[config.mk]
export PLATFORM = asap7
export DESIGN_NAME = q2_panel_input
export DESIGN_NICKNAME = d
export VERILOG_FILES = /design/src/rtl/q2_panel_input.sv
export SDC_FILE = /design/constraint.sdc
export NUM_CORES = 1
export LEC_CHECK = 0
export ABC_CLOCK_PERIOD_IN_PS = 250
export BUFFER_PORTS_ARGS = -buffer_cell BUFx2_ASAP7_75t_R
export CAP_MARGIN = 0
export CORE_ASPECT_RATIO = 1.1
export CORE_MARGIN = 2.5
export CORE_UTILIZATION = 45
export CORNER = BC
export DETAILED_ROUTE_END_ITERATION = 10
export PLACE_DENSITY_LB_ADDON = 0.15
export SLEW_MARGIN = 20
export SYNTH_ARGS = -nofsm -noshare
export SYNTH_HDL_FRONTEND = slang
export SYNTH_SLANG_ARGS = --single-unit
export TNS_END_PERCENT = 10
[constraint.sdc]
# times in ps, capacitances in fF
create_clock -name clk -period 250 [get_ports clk]
set_input_delay 50 -clock clk [delete_from_list [all_inputs] [get_ports clk]]
set_output_delay 50 -clock clk [all_outputs]
set_load 1 [all_outputs]
[src/rtl/q2_panel_input.sv]
// Front-panel input conditioner for the q2 CPU: synchronises and debounces the raw panel
// switches into a stable 12-bit word and one-clock button strobes. Optional incp auto-repeat: Q2_PANEL_AUTOREPEAT_EN.
module q2_panel_input #(
  parameter int DEBOUNCE_CYCLES = 800,
  parameter int SYNC_STAGES     = 2,
  parameter int REPEAT_CYCLES   = 24000
) (
  input  logic        clk,
  input  logic        rst,
  input  logic [11:0] sw_in,
  input  logic        incp_in,
  input  logic        dep_in,
  input  logic        start_in,
  input  logic        stop_in,
  input  logic        run,
  output logic [11:0] sw,
  output logic        incp_pulse,
  output logic        dep_pulse,
  output logic        start_pulse,
  output logic        stop_pulse
);

  localparam int CW = $clog2(DEBOUNCE_CYCLES + 1);
  localparam logic [CW-1:0] CNT_LAST = CW'(DEBOUNCE_CYCLES - 1);
  localparam int unsigned NB = 4;

  typedef enum logic [1:0] {IDLE, PRESS, HELD, RELEASE} btn_state_t;

  if (DEBOUNCE_CYCLES < 1 || SYNC_STAGES < 2 || REPEAT_CYCLES < 1) begin : g_bad_cfg
    $error("q2_panel_input: invalid parameter set");
  end

  // Bit layout of the synchronised vector: [15:12] = stop, start, dep, incp; [11:0] = data switches.
  logic [15:0] sync_q [SYNC_STAGES];
  logic [15:0] s;
  logic [3:0]  btn;

  assign s   = sync_q[SYNC_STAGES-1];
  assign btn = s[15:12];

  always_ff @(posedge clk or negedge rst) begin
    if (!rst) begin
      for (int unsigned i = 0; i < SYNC_STAGES; i++) sync_q[i] <= '0;
    end else begin
      sync_q[0] <= {stop_in, start_in, dep_in, incp_in, sw_in};
      for (int unsigned i = 1; i < SYNC_STAGES; i++) sync_q[i] <= sync_q[i-1];
    end
  end

  btn_state_t    state [NB];
  logic [CW-1:0] cnt   [NB];
  logic [NB-1:0] accept;

  always_comb begin
    accept = '0;
    for (int unsigned i = 0; i < NB; i++)
      accept[i] = (state[i] == PRESS) && btn[i] && (cnt[i] == CNT_LAST);
  end

  always_ff @(posedge clk or negedge rst) begin
    if (!rst) begin
      for (int unsigned i = 0; i < NB; i++) begin
        state[i] <= IDLE;
        cnt[i]   <= '0;
      end
    end else begin
      for (int unsigned i = 0; i < NB; i++) begin
        case (state[i])
          IDLE: begin
            if (btn[i]) begin
              state[i] <= PRESS;
              cnt[i]   <= '0;
            end
          end
          PRESS: begin
            if (!btn[i])                state[i] <= IDLE;
            else if (cnt[i] == CNT_LAST) state[i] <= HELD;
            else                         cnt[i]   <= cnt[i] + CW'(1);
          end
          HELD: begin
            if (!btn[i]) begin
              state[i] <= RELEASE;
              cnt[i]   <= '0;
            end
          end
          RELEASE: begin
            if (btn[i])                  state[i] <= HELD;
            else if (cnt[i] == CNT_LAST) state[i] <= IDLE;
            else                         cnt[i]   <= cnt[i] + CW'(1);
          end
          default: state[i] <= IDLE;
        endcase
      end
    end
  end

  logic repeat_fire;

`ifdef Q2_PANEL_AUTOREPEAT_EN
  localparam int RPW = $clog2(REPEAT_CYCLES + 1);
  localparam logic [RPW-1:0] REP_LAST = RPW'(REPEAT_CYCLES - 1);

  logic [RPW-1:0] rep_cnt;
  logic           rep_active;

  // Counts only while incp stays in HELD; leaving HELD or run=1 restarts the period.
  assign rep_active  = (state[0] == HELD) && btn[0] && !run;
  assign repeat_fire = rep_active && (rep_cnt == REP_LAST);

  always_ff @(posedge clk or negedge rst) begin
    if (!rst)             rep_cnt <= '0;
    else if (!rep_active) rep_cnt <= '0;
    else if (repeat_fire) rep_cnt <= '0;
    else                  rep_cnt <= rep_cnt + RPW'(1);
  end
`else
  assign repeat_fire = 1'b0;
`endif

  logic [11:0]   shadow;
  logic [CW-1:0] sw_cnt;

  always_ff @(posedge clk or negedge rst) begin
    if (!rst) begin
      shadow      <= '0;
      sw_cnt      <= '0;
      sw          <= '0;
      incp_pulse  <= 1'b0;
      dep_pulse   <= 1'b0;
      start_pulse <= 1'b0;
      stop_pulse  <= 1'b0;
    end else begin
      incp_pulse  <= (accept[0] | repeat_fire) & ~run;
      dep_pulse   <= accept[1] & ~run;
      start_pulse <= accept[2] & ~accept[3];
      stop_pulse  <= accept[3];
      // sw only ever loads the whole shadow word, so a partial update is never visible.
      if (s[11:0] != shadow) begin
        shadow <= s[11:0];
        sw_cnt <= '0;
      end else if (sw_cnt == CNT_LAST) begin
        sw <= shadow;
      end else begin
        sw_cnt <= sw_cnt + CW'(1);
      end
    end
  end

endmodule

### Yosys cells after proc, flatten, opt, wreduce, memory -nomap -nowiden

Index checks and enable logic that the tools add are counted.

* multiplexer cells: 54
* reductions and logical operators: 21
* $add $sub $neg: 5
* equal/unequal tests: 43
* bitwise gates (word level): 6

Operators by type and width (count)
* 10-bit two-way mux: 22
* 10-bit case mux with 4 select lines: 4
* 10-bit by 1-bit adder with 10-bit output (second input constant): 5
* 10-bit == test (second input constant): 5
* 2-bit two-way mux: 24
* 2-bit inequality test (second input constant): 17
* 2-bit case mux with 4 select lines: 4
* 4-bit AND reduction: 8
* 2-bit == test (second input constant): 8
* 12-bit inequality test: 1
* 3-bit by 2-bit inequality test with 1-bit output (second input constant): 4
* 3-bit inequality test (second input constant): 4
* 2-bit by 1-bit == test with 1-bit output (second input constant): 4
* 1-bit logical AND: 8
* 2-bit zero test: 4
* 1-bit AND: 3
* 1-bit NOT: 3
* 2-bit AND reduction: 1

* output and inout bits: 16
* word-level logic and storage cells: 146
* input bits: 19
* flip-flop bits (word level): 118

### Longest topological paths before layout

Gate-level depths: netlist of the first run.

* depth after elaboration: 5
* gate-level depth with buffers: 7
* gate-level depth less buffers: 5

### Worst setup path before layout of the first run

OpenSTA, ideal clock, no wires.

* path kind: register -> register
* from: register cnt[12] (netlist name)
* to: register cnt[15] (netlist name)
* slack: 21.4 ps
* arrival time: 213.8 ps
* cell stages (with the launch flop): 8
* period minus slack after synthesis: 228.6 ps
* library setup time: 14.8 ps
* path buffers: 2
* data required time: 235.2 ps
* cell sequence: DFFASRHQNx1 OR5x1 BUFx3 OR5x1 BUFx3 OAI21x1 OR3x1 AND3x2

* longest elaborated chain between the ends: 4
* elaborated cells between the ends (all ways): 6
* classes of those cells: add/sub (1); eq/ne (1); mux (4)

RTL lines
* from (decl): RTL line 51 `logic [CW-1:0] cnt [NB];`
* from (signal, indexed assignment): RTL line 78 `else cnt[i] <= cnt[i] + CW'(1);`
* from (signal, indexed assignment): RTL line 89 `else cnt[i] <= cnt[i] + CW'(1);`
* 10-bit by 1-bit adder with 10-bit output / 10-bit == test (equally long branches)
* 10-bit two-way mux *: RTL line 77, 88
* 10-bit two-way mux, on equally long branches: RTL line 87, 76
* 10-bit case mux with 4 select lines *: RTL line 68 `case (state[i])`

Every way passes the cells marked *; elsewhere a longest branch is shown, timed or not. The select of a mux whose other input is x is not followed.
A chain may end at the register's enable or synchronous reset.

### Worst setup path in the final report of the first run

Ends and elaborated chain as after synthesis.

==> flow_summary.json, run 1 <==
{
  "status": "completed",
  "finalCritPeriodShare": 0.934,
  "grt_max_degree": 63,
  "layout_common_cells": "DFFASRHQNx1, TIEHIx1, INVx1",
  "slowest_stage": "DFFASRHQNx1",
  "hold_viol_final": 0,
  "dp_hpwl_um": 895,
  "seqCellArea_um2": 44.7,
  "fillers": 833,
  "min_path_type": "in -> reg",
  "ctsLongestPathBuffers": 2,
  "n_antenna_cell": 0,
  "slew_headroom": 0.467,
  "yosysWarnings": 1,
  "drt_iter0_markers": 116,
  "overflow": 0,
  "synth-seq-area-share": 0.583,
  "setup_viol": 0,
  "worstPathMaxFanout": 10,
  "crit_type": "reg -> reg",
  "vias": 4746,
  "period_needed_ps": 234,
  "drcViolationCount": 0,
  "cp.arrival_ps": 278,
  "tritoncts": "built",
  "wl_m3_um": 629,
  "worst_path_largest_cell_delay_ps": 52,
  "synth_area_um2": 76.7,
  "required_ps": 295,
  "reg2reg_from": "cnt[12]",
  "dr_wl_m4_um": 77,
  "worstMarginPinSlew_ps": 171,
  "cp_common_cell": "OR5x1",
  "clkLatencyLatePin_ps": 65,
  "topRoutingLayerUsed": "M5",
  "worst_ir_drop_vdd_uv": 5070,
  "min_to": "sync_q[30]",
  "grt_usage": 0.0482,
  "crit_chain": "OR5x1 -> OR5x1 -> OAI21x1 -> OR3x1 -> AND3x2",
  "syn_inst": 473,
  "critPathLaunchType": "flop",
  "critPathTopFamily": "simple AND/OR/NAND/NOR gates",
  "grt_pass1_vias": 4490,
  "cts_made_buffers": 17,
  "die_area_um2": 326,
  "worst_slack_ps": 16.5,
  "r2r-end": "cnt[15]",
  "reg2reg_depth": 5,
  "cts_sinks": 118,
  "multi_input_area_um2": 27.2,
  "postLayoutCellArea_um2": 94.2,
  "synth-seq-cells": 118,
  "tns_ps": 0,
  "core_um2": 164,
  "rsz0062_at_grt": "no",
  "place_area_um2": 86.8,
  "die_x_um": 17.4,
  "gp_congestion": 0.534,
  "r2r_slack_ps": 16,
  "fin_nets": 688,
  "dr.pass1.iters": 4,
  "end_kind": "flop",
  "vias_per_cell": 6.09,
  "report.final.slew_viol_count": 0,
  "pre_cts_ws_ps": 22.0,
  "path_buf_inv": 0,
  "detail-route-antenna-nets": 0,
  "start_util": 0.469,
  "drv_cap": 0,
  "synth_cell_types": 29,
  "grt_first_pass_wirelength_um": 2070,
  "ctsHtreeMaxLevel": 4,
  "layout-drive-gt1-share": 0.283,
  "max_freq_mhz": 4280,
  "rows": 49,
  "hp-start": "start_in",
  "wire_per_inst_um": 1.58,
  "fp.dieH_um": 18.7,
  "area_delta_synth_final_pct": 22.8,
  "postCtsSetupRepairBufs": 0,
  "io_pins": 35,
  "p_per_area_mw_per_mm2": 15800,
  "p_leak_nw": 42.5,
  "cts.reportedPaths.clkPinSlew_ps": 10,
  "wirelength_m2_um": 485,
  "port_buffers": 34,
  "cts_root_buf": "BUFx4",
  "holdPathStages": 2,
  "finalClockSkew_ps": 8.36,
  "wl_um": 1230,
  "avgSynthCellArea_um2": 0.162
}
==> stage by stage <==
step           utilization  hold slack (ps)  std cells  power, W
2_1_floorplan            -             30.8        590  0.000644
3_3_place_gp         0.531             31.2        717  0.000673
3_5_place_dp         0.531             31.1        717  0.000676
4_1_cts              0.576            0.630        779   0.00150
5_1_grt              0.576            0.107        779   0.00153
6_report             0.576             3.82        779   0.00149
==> power by group <==
part	total, W	switching, W	internal (W)
sequential	0.000544	0.0000340	0.000510
combinational	0.000134	0.0000728	0.0000609
clock	0.000811	0.000290	0.000521
==> cell families (layout without fill, tap and decap cells) <==
family / count (synthesis) / in the layout / share of synthesized area
AOI/OAI and AO/OA: 87 / 87 / 0.123
xor gates and xnor gates: 24 / 24 / 0.0502
buffers and inverters: 95 / 186 / 0.0616
DFF: 118 / 118 / 0.583
other: 1 / 118 / 0.000570
and+or+nand+nor: 148 / 148 / 0.181
==> repair_timing <==
| action | 4_1_cts | 5_1_grt |
|---|---|---|
| endpoints found under the hold margin | 16 | 0 |
| hold buffers | 31 | 0 |
| resized for setup | 0 | 0 |
==> registers in the layout, summed over array words and instances (netlist names), 8 cells and up <==
signal / cells
state: 8
s: 16
sw: 12
shadow: 12
sw_cnt: 10
sync_q: 16
cnt: 40
==> cells in the mapped netlist, drive strengths merged <==
cell       number  area share
AND4            6      0.0080
AND5            1      0.0015
NAND2          22       0.025
INV            80       0.046
AO32            1      0.0015
DFFASRHQN     118        0.58
BUF            15       0.016
XNOR2           4      0.0084
OR3            16       0.019
OR2            10       0.011
NOR2           18       0.021
TIEHI           1     0.00057
OA21           12       0.016
AND2           24       0.027
NOR3            1      0.0021
XOR2           20       0.042
OAI21          24       0.037
OR4            15       0.021
OAI22           2      0.0038
AOI21          16       0.024
OR5            15       0.023
AND3           20       0.023
AO21           20       0.023
OA211          12       0.018
==> worst max path at each step <==
| stage | startpoint | endpoint | slack (ps) | cells after the start |
|---|---|---|---|---|
| 2_1_floorplan | cnt[12] | cnt[15] | 21 | 7 |
| 3_3_place_gp | cnt[12] | cnt[15] | 26 | 5 |
| 3_5_place_dp | cnt[12] | cnt[15] | 22 | 5 |
| 4_1_cts | cnt[12] | cnt[15] | 19 | 5 |
| 5_1_grt | cnt[12] | cnt[15] | 12 | 5 |
| 6_report | cnt[12] | cnt[15] | 16 | 5 |
==> cell type report <==
type | count | share of cell area
Inverter | 80 | 0.0372
Clock buffer | 25 | 0.0492
Sequential cell | 118 | 0.475
Timing Repair Buffer | 75 | 0.0596
Clock inverter | 6 | 0.00496
Multi-Input combinational cell | 259 | 0.289
Tap cell | 98 | 0.0303
Tie cell | 118 | 0.0548
==> worst reg2reg max path, stage by stage, from the launching register on <==
cell	delay [ps]
DFFASRHQNx1	52
OR5x1	39
OR5x1	50
OAI21x1	36
OR3x1	21
AND3x2	20
==> routing by layer <==
metal / vias to the layer above / GRT usage
M4: 33 / 0.0197
M7: - / 0
M3: 161 / 0.0967
M5: 0 / 0.0167
M1: 1837 / -
M2: 2715 / 0.102
M6: 0 / 0
(Power assumes the default switching activity.)
==> inputs of run 2 (changes only) <==
- PLACE_DENSITY: default -> 0.69
- PLACE_DENSITY_LB_ADDON: 0.15 -> default
==> run 2 against run 1 <==
Against the previous run: via count shrank 0.95%; non-clock buffer count shrank 2; cell count shrank 0.13%; clock power grew 4.1%; first-iteration DRC count grew 4.3%; setup slack gained 2.0 ps; die area is the same; maximum frequency grew 0.88%; combinational power is essentially flat; critical path type unchanged; largest cell class unchanged; highest routed layer unchanged.
==> flow_summary.json, run 2 (same netlist as run 1, synthesis figures left out) <==
{
  "crit_chain": "OR5x1 -> OR5x1 -> NAND2x1 -> OA211x2 -> OR2x2",
  "area_delta_synth_final_pct": 23.0,
  "dp_hpwl_um": 880,
  "worstMarginPinSlew_ps": 105,
  "grt_first_pass_wirelength_um": 2120,
  "finalClockSkew_ps": 3.98,
  "status": "completed",
  "fin_nets": 686,
  "fillers": 784,
  "tns_ps": 0,
  "cp_common_cell": "OR5x1",
  "slowest_stage": "DFFASRHQNx1",
  "min_path_type": "in -> async",
  "worst_slack_ps": 18.5,
  "dr.pass1.iters": 2,
  "critPathLaunchType": "flop",
  "core_um2": 164,
  "slew_headroom": 0.673,
  "gp_congestion": 0.510,
  "rows": 49,
  "setup_viol": 0,
  "tritoncts": "built",
  "die_x_um": 17.4,
  "period_needed_ps": 232,
  "wl_m3_um": 638,
  "rsz0062_at_grt": "no",
  "ctsLongestPathBuffers": 2,
  "hold_viol_final": 0,
  "switching_share": 0.275,
  "power_w": 0.00152,
  "grt_max_degree": 35,
  "die_area_um2": 326,
  "drcViolationCount": 0,
  "required_ps": 299,
  "regMostFlops": "cnt",
  "grt_usage": 0.0492,
  "clkPwrFrac": 0.555,
  "p_sw_w": 0.000419,
  "n_antenna_cell": 0,
  "clkLatencyLatePin_ps": 62,
  "drv_cap": 0,
  "ctsHtreeMaxLevel": 4,
  "worstPathMaxFanout": 7,
  "hold_buffers": 32,
  "postCtsSetupRepairBufs": 0,
  "dr_wl_m4_um": 84,
  "finalCritPeriodShare": 0.926,
  "fp.dieH_um": 18.7,
  "io_pins": 35,
  "pre_cts_ws_ps": 21.3,
  "worst_ir_drop_vdd_uv": 5330,
  "worst_path_largest_cell_delay_ps": 59,
  "max_freq_mhz": 4320,
  "cts.reportedPaths.clkPinSlew_ps": 11,
  "largest_register_ffs": 40,
  "port_buffers": 34,
  "grt_pass1_vias": 4526,
  "layout-drive-gt1-share": 0.282,
  "crit_type": "reg -> reg",
  "seqPwrFrac": 0.358,
  "cts_sinks": 118,
  "vias_per_cell": 6.04,
  "layout_common_cells": "DFFASRHQNx1, TIEHIx1, INVx1",
  "detail-route-antenna-nets": 0,
  "wirelength_m2_um": 477,
  "internal_power_w": 0.00110,
  "p_per_area_mw_per_mm2": 16100,
  "drt_iter0_markers": 121,
  "report.final.slew_viol_count": 0,
  "overflow": 0,
  "vias": 4701,
  "cp.arrival_ps": 280,
  "p_leak_nw": 42.5,
  "wl_um": 1230,
  "fin_hold_ws_ps": 5.93,
  "cts_made_buffers": 17,
  "cts_root_buf": "BUFx4",
  "end_kind": "flop",
  "wire_per_inst_um": 1.58,
  "power_frac_comb": 0.086,
  "ctsResizeCount": 0,
  "start_util": 0.469
}
-- run 2: cell count changes in the layout (fill, tap and decap cells not counted), sizes merged --
cell  change
BUF       -3
INV       +2
-- run 2: final cells by class --
type	instances	area (µm²)	share of cell area
Timing Repair Buffer	73	5.54	0.0587
Inverter	80	3.50	0.0371
Clock inverter	8	0.729	0.00773
Tie cell	118	5.16	0.0547
Tap cell	98	2.86	0.0303
Multi-Input combinational cell	259	27.2	0.288
Sequential cell	118	44.7	0.474
Clock buffer	24	4.62	0.0490
-- run 2: power by group through the flow --
stage	Sequential (W)	Clock, W	Combinational [W]
after global placement	0.000554	0	0.000118
after floorplan	0.000547	0	0.0000967
final	0.000545	0.000844	0.000131
after CTS	0.000545	0.000856	0.000131
after global routing	0.000547	0.000883	0.000140
after detailed placement	0.000554	0	0.000120
-- run 2: worst paths after layout --
kind                       startpoint          to  slack (ps)  cells past startpoint
max                           cnt[20]     cnt[21]          19                      5
min                               rst       sw[2]           6                      1
max reg2reg                   cnt[20]     cnt[21]          19                      5
min reg2reg                sync_q[28]       s[12]          28                      1
max in group asynchronous         rst  sync_q[30]         162                      2
min in group clk                  run   dep_pulse           9                      3
-- run 2: per-stage QoR --
stage,cells,utilization,instance area (µm²)
6_report,778,0.577,94.3
5_1_grt,778,0.577,94.3
4_1_cts,778,0.577,94.3
3_5_place_dp,714,0.530,86.6
3_3_place_gp,714,0.530,86.6
2_1_floorplan,590,-,81.8
-- run 2: worst max-delay path, delay by kind of cell (launching register included) --
kind / cells / cell delay [ps]
AOI/OAI and AO/OA: 1 / 22
and+or+nand+nor: 4 / 136
DFF: 1 / 59
-- run 2: routing by layer --
layer | GRT usage | vias to the layer above | part of all wire
M1 | - | 1834 | -
M2 | 0.106 | 2663 | 0.39
M3 | 0.0977 | 177 | 0.52
M4 | 0.0204 | 27 | 0.068
M5 | 0.0160 | 0 | 0.025
M6 | 0 | 0 | 0
M7 | 0 | - | 0
==> inputs of run 3 (changes only) <==
- ABC_CLOCK_PERIOD_IN_PS: 250 -> 210
- PLACE_DENSITY: 0.69 -> 0.71
- clock period: 250 -> 210 ps (I/O delays scaled with it)
==> run 3 against run 2 <==
Against the previous run: setup slack worse by 15 ps; design area is 3.3% higher; cell count is 4.1% higher; critical path type unchanged.
==> flow_summary.json, run 3 (same netlist as run 1, synthesis figures left out) <==
{
  "grt_usage": 0.0496,
  "dr_wl_m4_um": 102,
  "regMostFlops": "cnt",
  "crit_type": "reg -> reg",
  "die_area_um2": 326,
  "fin_nets": 718,
  "topRoutingLayerUsed": "M5",
  "detail-route-antenna-nets": 0,
  "period_needed_ps": 207,
  "setup_viol": 0,
  "required_ps": 256,
  "max_freq_mhz": 4840,
  "worst_ir_drop_vdd_uv": 6930,
  "die_x_um": 17.4,
  "rsz0062_at_grt": "no",
  "area_delta_synth_final_pct": 27.0,
  "cts_sinks": 118,
  "drt_iter0_markers": 118,
  "worstPathMaxFanout": 7,
  "drv_cap": 0,
  "grt_first_pass_wirelength_um": 2140,
  "multi_input_area_um2": 27.2,
  "wire_per_inst_um": 1.55,
  "report.final.slew_viol_count": 0,
  "critPathLaunchType": "flop",
  "ctsLongestPathBuffers": 2,
  "seqCellArea_um2": 44.7,
  "core_um2": 164,
  "cts_made_buffers": 17,
  "io_pins": 35,
  "grt_max_degree": 66,
  "clkLatencyLatePin_ps": 61,
  "end_kind": "flop",
  "n_antenna_cell": 0,
  "min_path_type": "in -> reg",
  "slew_headroom": 0.648,
  "wl_m3_um": 645,
  "start_util": 0.469,
  "fillers": 769,
  "slowest_stage": "DFFASRHQNx1",
  "worst_path_largest_cell_delay_ps": 50,
  "crit_chain": "OR5x2 -> OR3x1 -> OR4x1 -> XOR2x2 -> AND2x2",
  "cp.arrival_ps": 253,
  "p_per_area_mw_per_mm2": 19200,
  "wl_um": 1260,
  "worstMarginPinSlew_ps": 113,
  "critPathTopFamily": "simple AND/OR/NAND/NOR gates",
  "vias": 4889,
  "port_buffers": 34,
  "finalClockSkew_ps": 3.21,
  "dr.pass1.iters": 4,
  "vias_per_cell": 6.04,
  "cts_root_buf": "BUFx4",
  "rows": 49,
  "layout-drive-gt1-share": 0.317,
  "fp.dieH_um": 18.7,
  "dp_hpwl_um": 903,
  "tns_ps": 0,
  "overflow": 0,
  "cts.reportedPaths.clkPinSlew_ps": 11,
  "fin_hold_ws_ps": 2.70,
  "grt_pass1_vias": 4637,
  "tritoncts": "built",
  "gp_congestion": 0.517,
  "p_leak_nw": 47.0,
  "wirelength_m2_um": 482,
  "drcViolationCount": 0,
  "path_buf_inv": 0,
  "status": "completed",
  "largest_register_ffs": 40,
  "ctsHtreeMaxLevel": 4,
  "hold_viol_final": 0,
  "layout_common_cells": "DFFASRHQNx1, TIEHIx1, INVx1",
  "finalCritPeriodShare": 0.984
}
[run 3: final timing paths]
path / cells past startpoint / slack (ps) / from / end
max: 5 / 3 / cnt[23] / cnt[29]
min in group asynchronous: 3 / 6 / rst / sw[2]
max reg2reg: 5 / 3 / cnt[23] / cnt[29]
min reg2reg: 1 / 29 / sync_q[22] / s[6]
max in group asynchronous: 3 / 159 / rst / incp_pulse
min: 3 / 3 / run / dep_pulse
[run 3: final cells by class]
type	count	area share
Clock buffer	28	0.0536
Clock inverter	4	0.00344
Inverter	80	0.0359
Multi-Input combinational cell	259	0.279
Sequential cell	118	0.459
Tap cell	98	0.0293
Tie cell	118	0.0530
Timing Repair Buffer	105	0.0861
[run 3: timing repair]
action | 4_1_cts | 5_1_grt
hold buffers | 33 | 0
endpoints found under the setup margin | 13 | 5
pin swaps | 1 | 5
resized for setup | 1 | 1
setup buffers | 0 | 4
endpoints found under the hold margin | 23 | 0
[run 3: report_power, final]
part / total (W) / switching (W) / internal, W
logic: 0.000199 / 0.000106 / 0.0000931
registers: 0.000632 / 0.0000254 / 0.000607
clock network: 0.00104 / 0.000351 / 0.000689
[run 3: layer usage]
layer | up-vias | track usage
M1 | 1898 | -
M2 | 2745 | 0.107
M3 | 220 | 0.0992
M4 | 26 | 0.0211
M5 | 0 | 0.0155
M6 | 0 | 0
M7 | - | 0
[run 3: worst min-delay path: stages]
cell   delay [ps]
BUFx2          12
OR5x1          15
INVx1           5
[run 3: per-stage QoR]
| stage | worst slack, ps | power, W | instances | util | area, µm² |
|---|---|---|---|---|---|
| after floorplan | -12.4 | 0.000767 | 590 | - | 81.8 |
| after global placement | 3.80 | 0.000822 | 741 | 0.544 | 89.1 |
| after detailed placement | -0.333 | 0.000825 | 741 | 0.544 | 89.1 |
| after CTS | 0.322 | 0.00188 | 806 | 0.593 | 97.0 |
| after global routing | 0.103 | 0.00192 | 810 | 0.595 | 97.4 |
| final | 3.26 | 0.00187 | 810 | 0.595 | 97.4 |
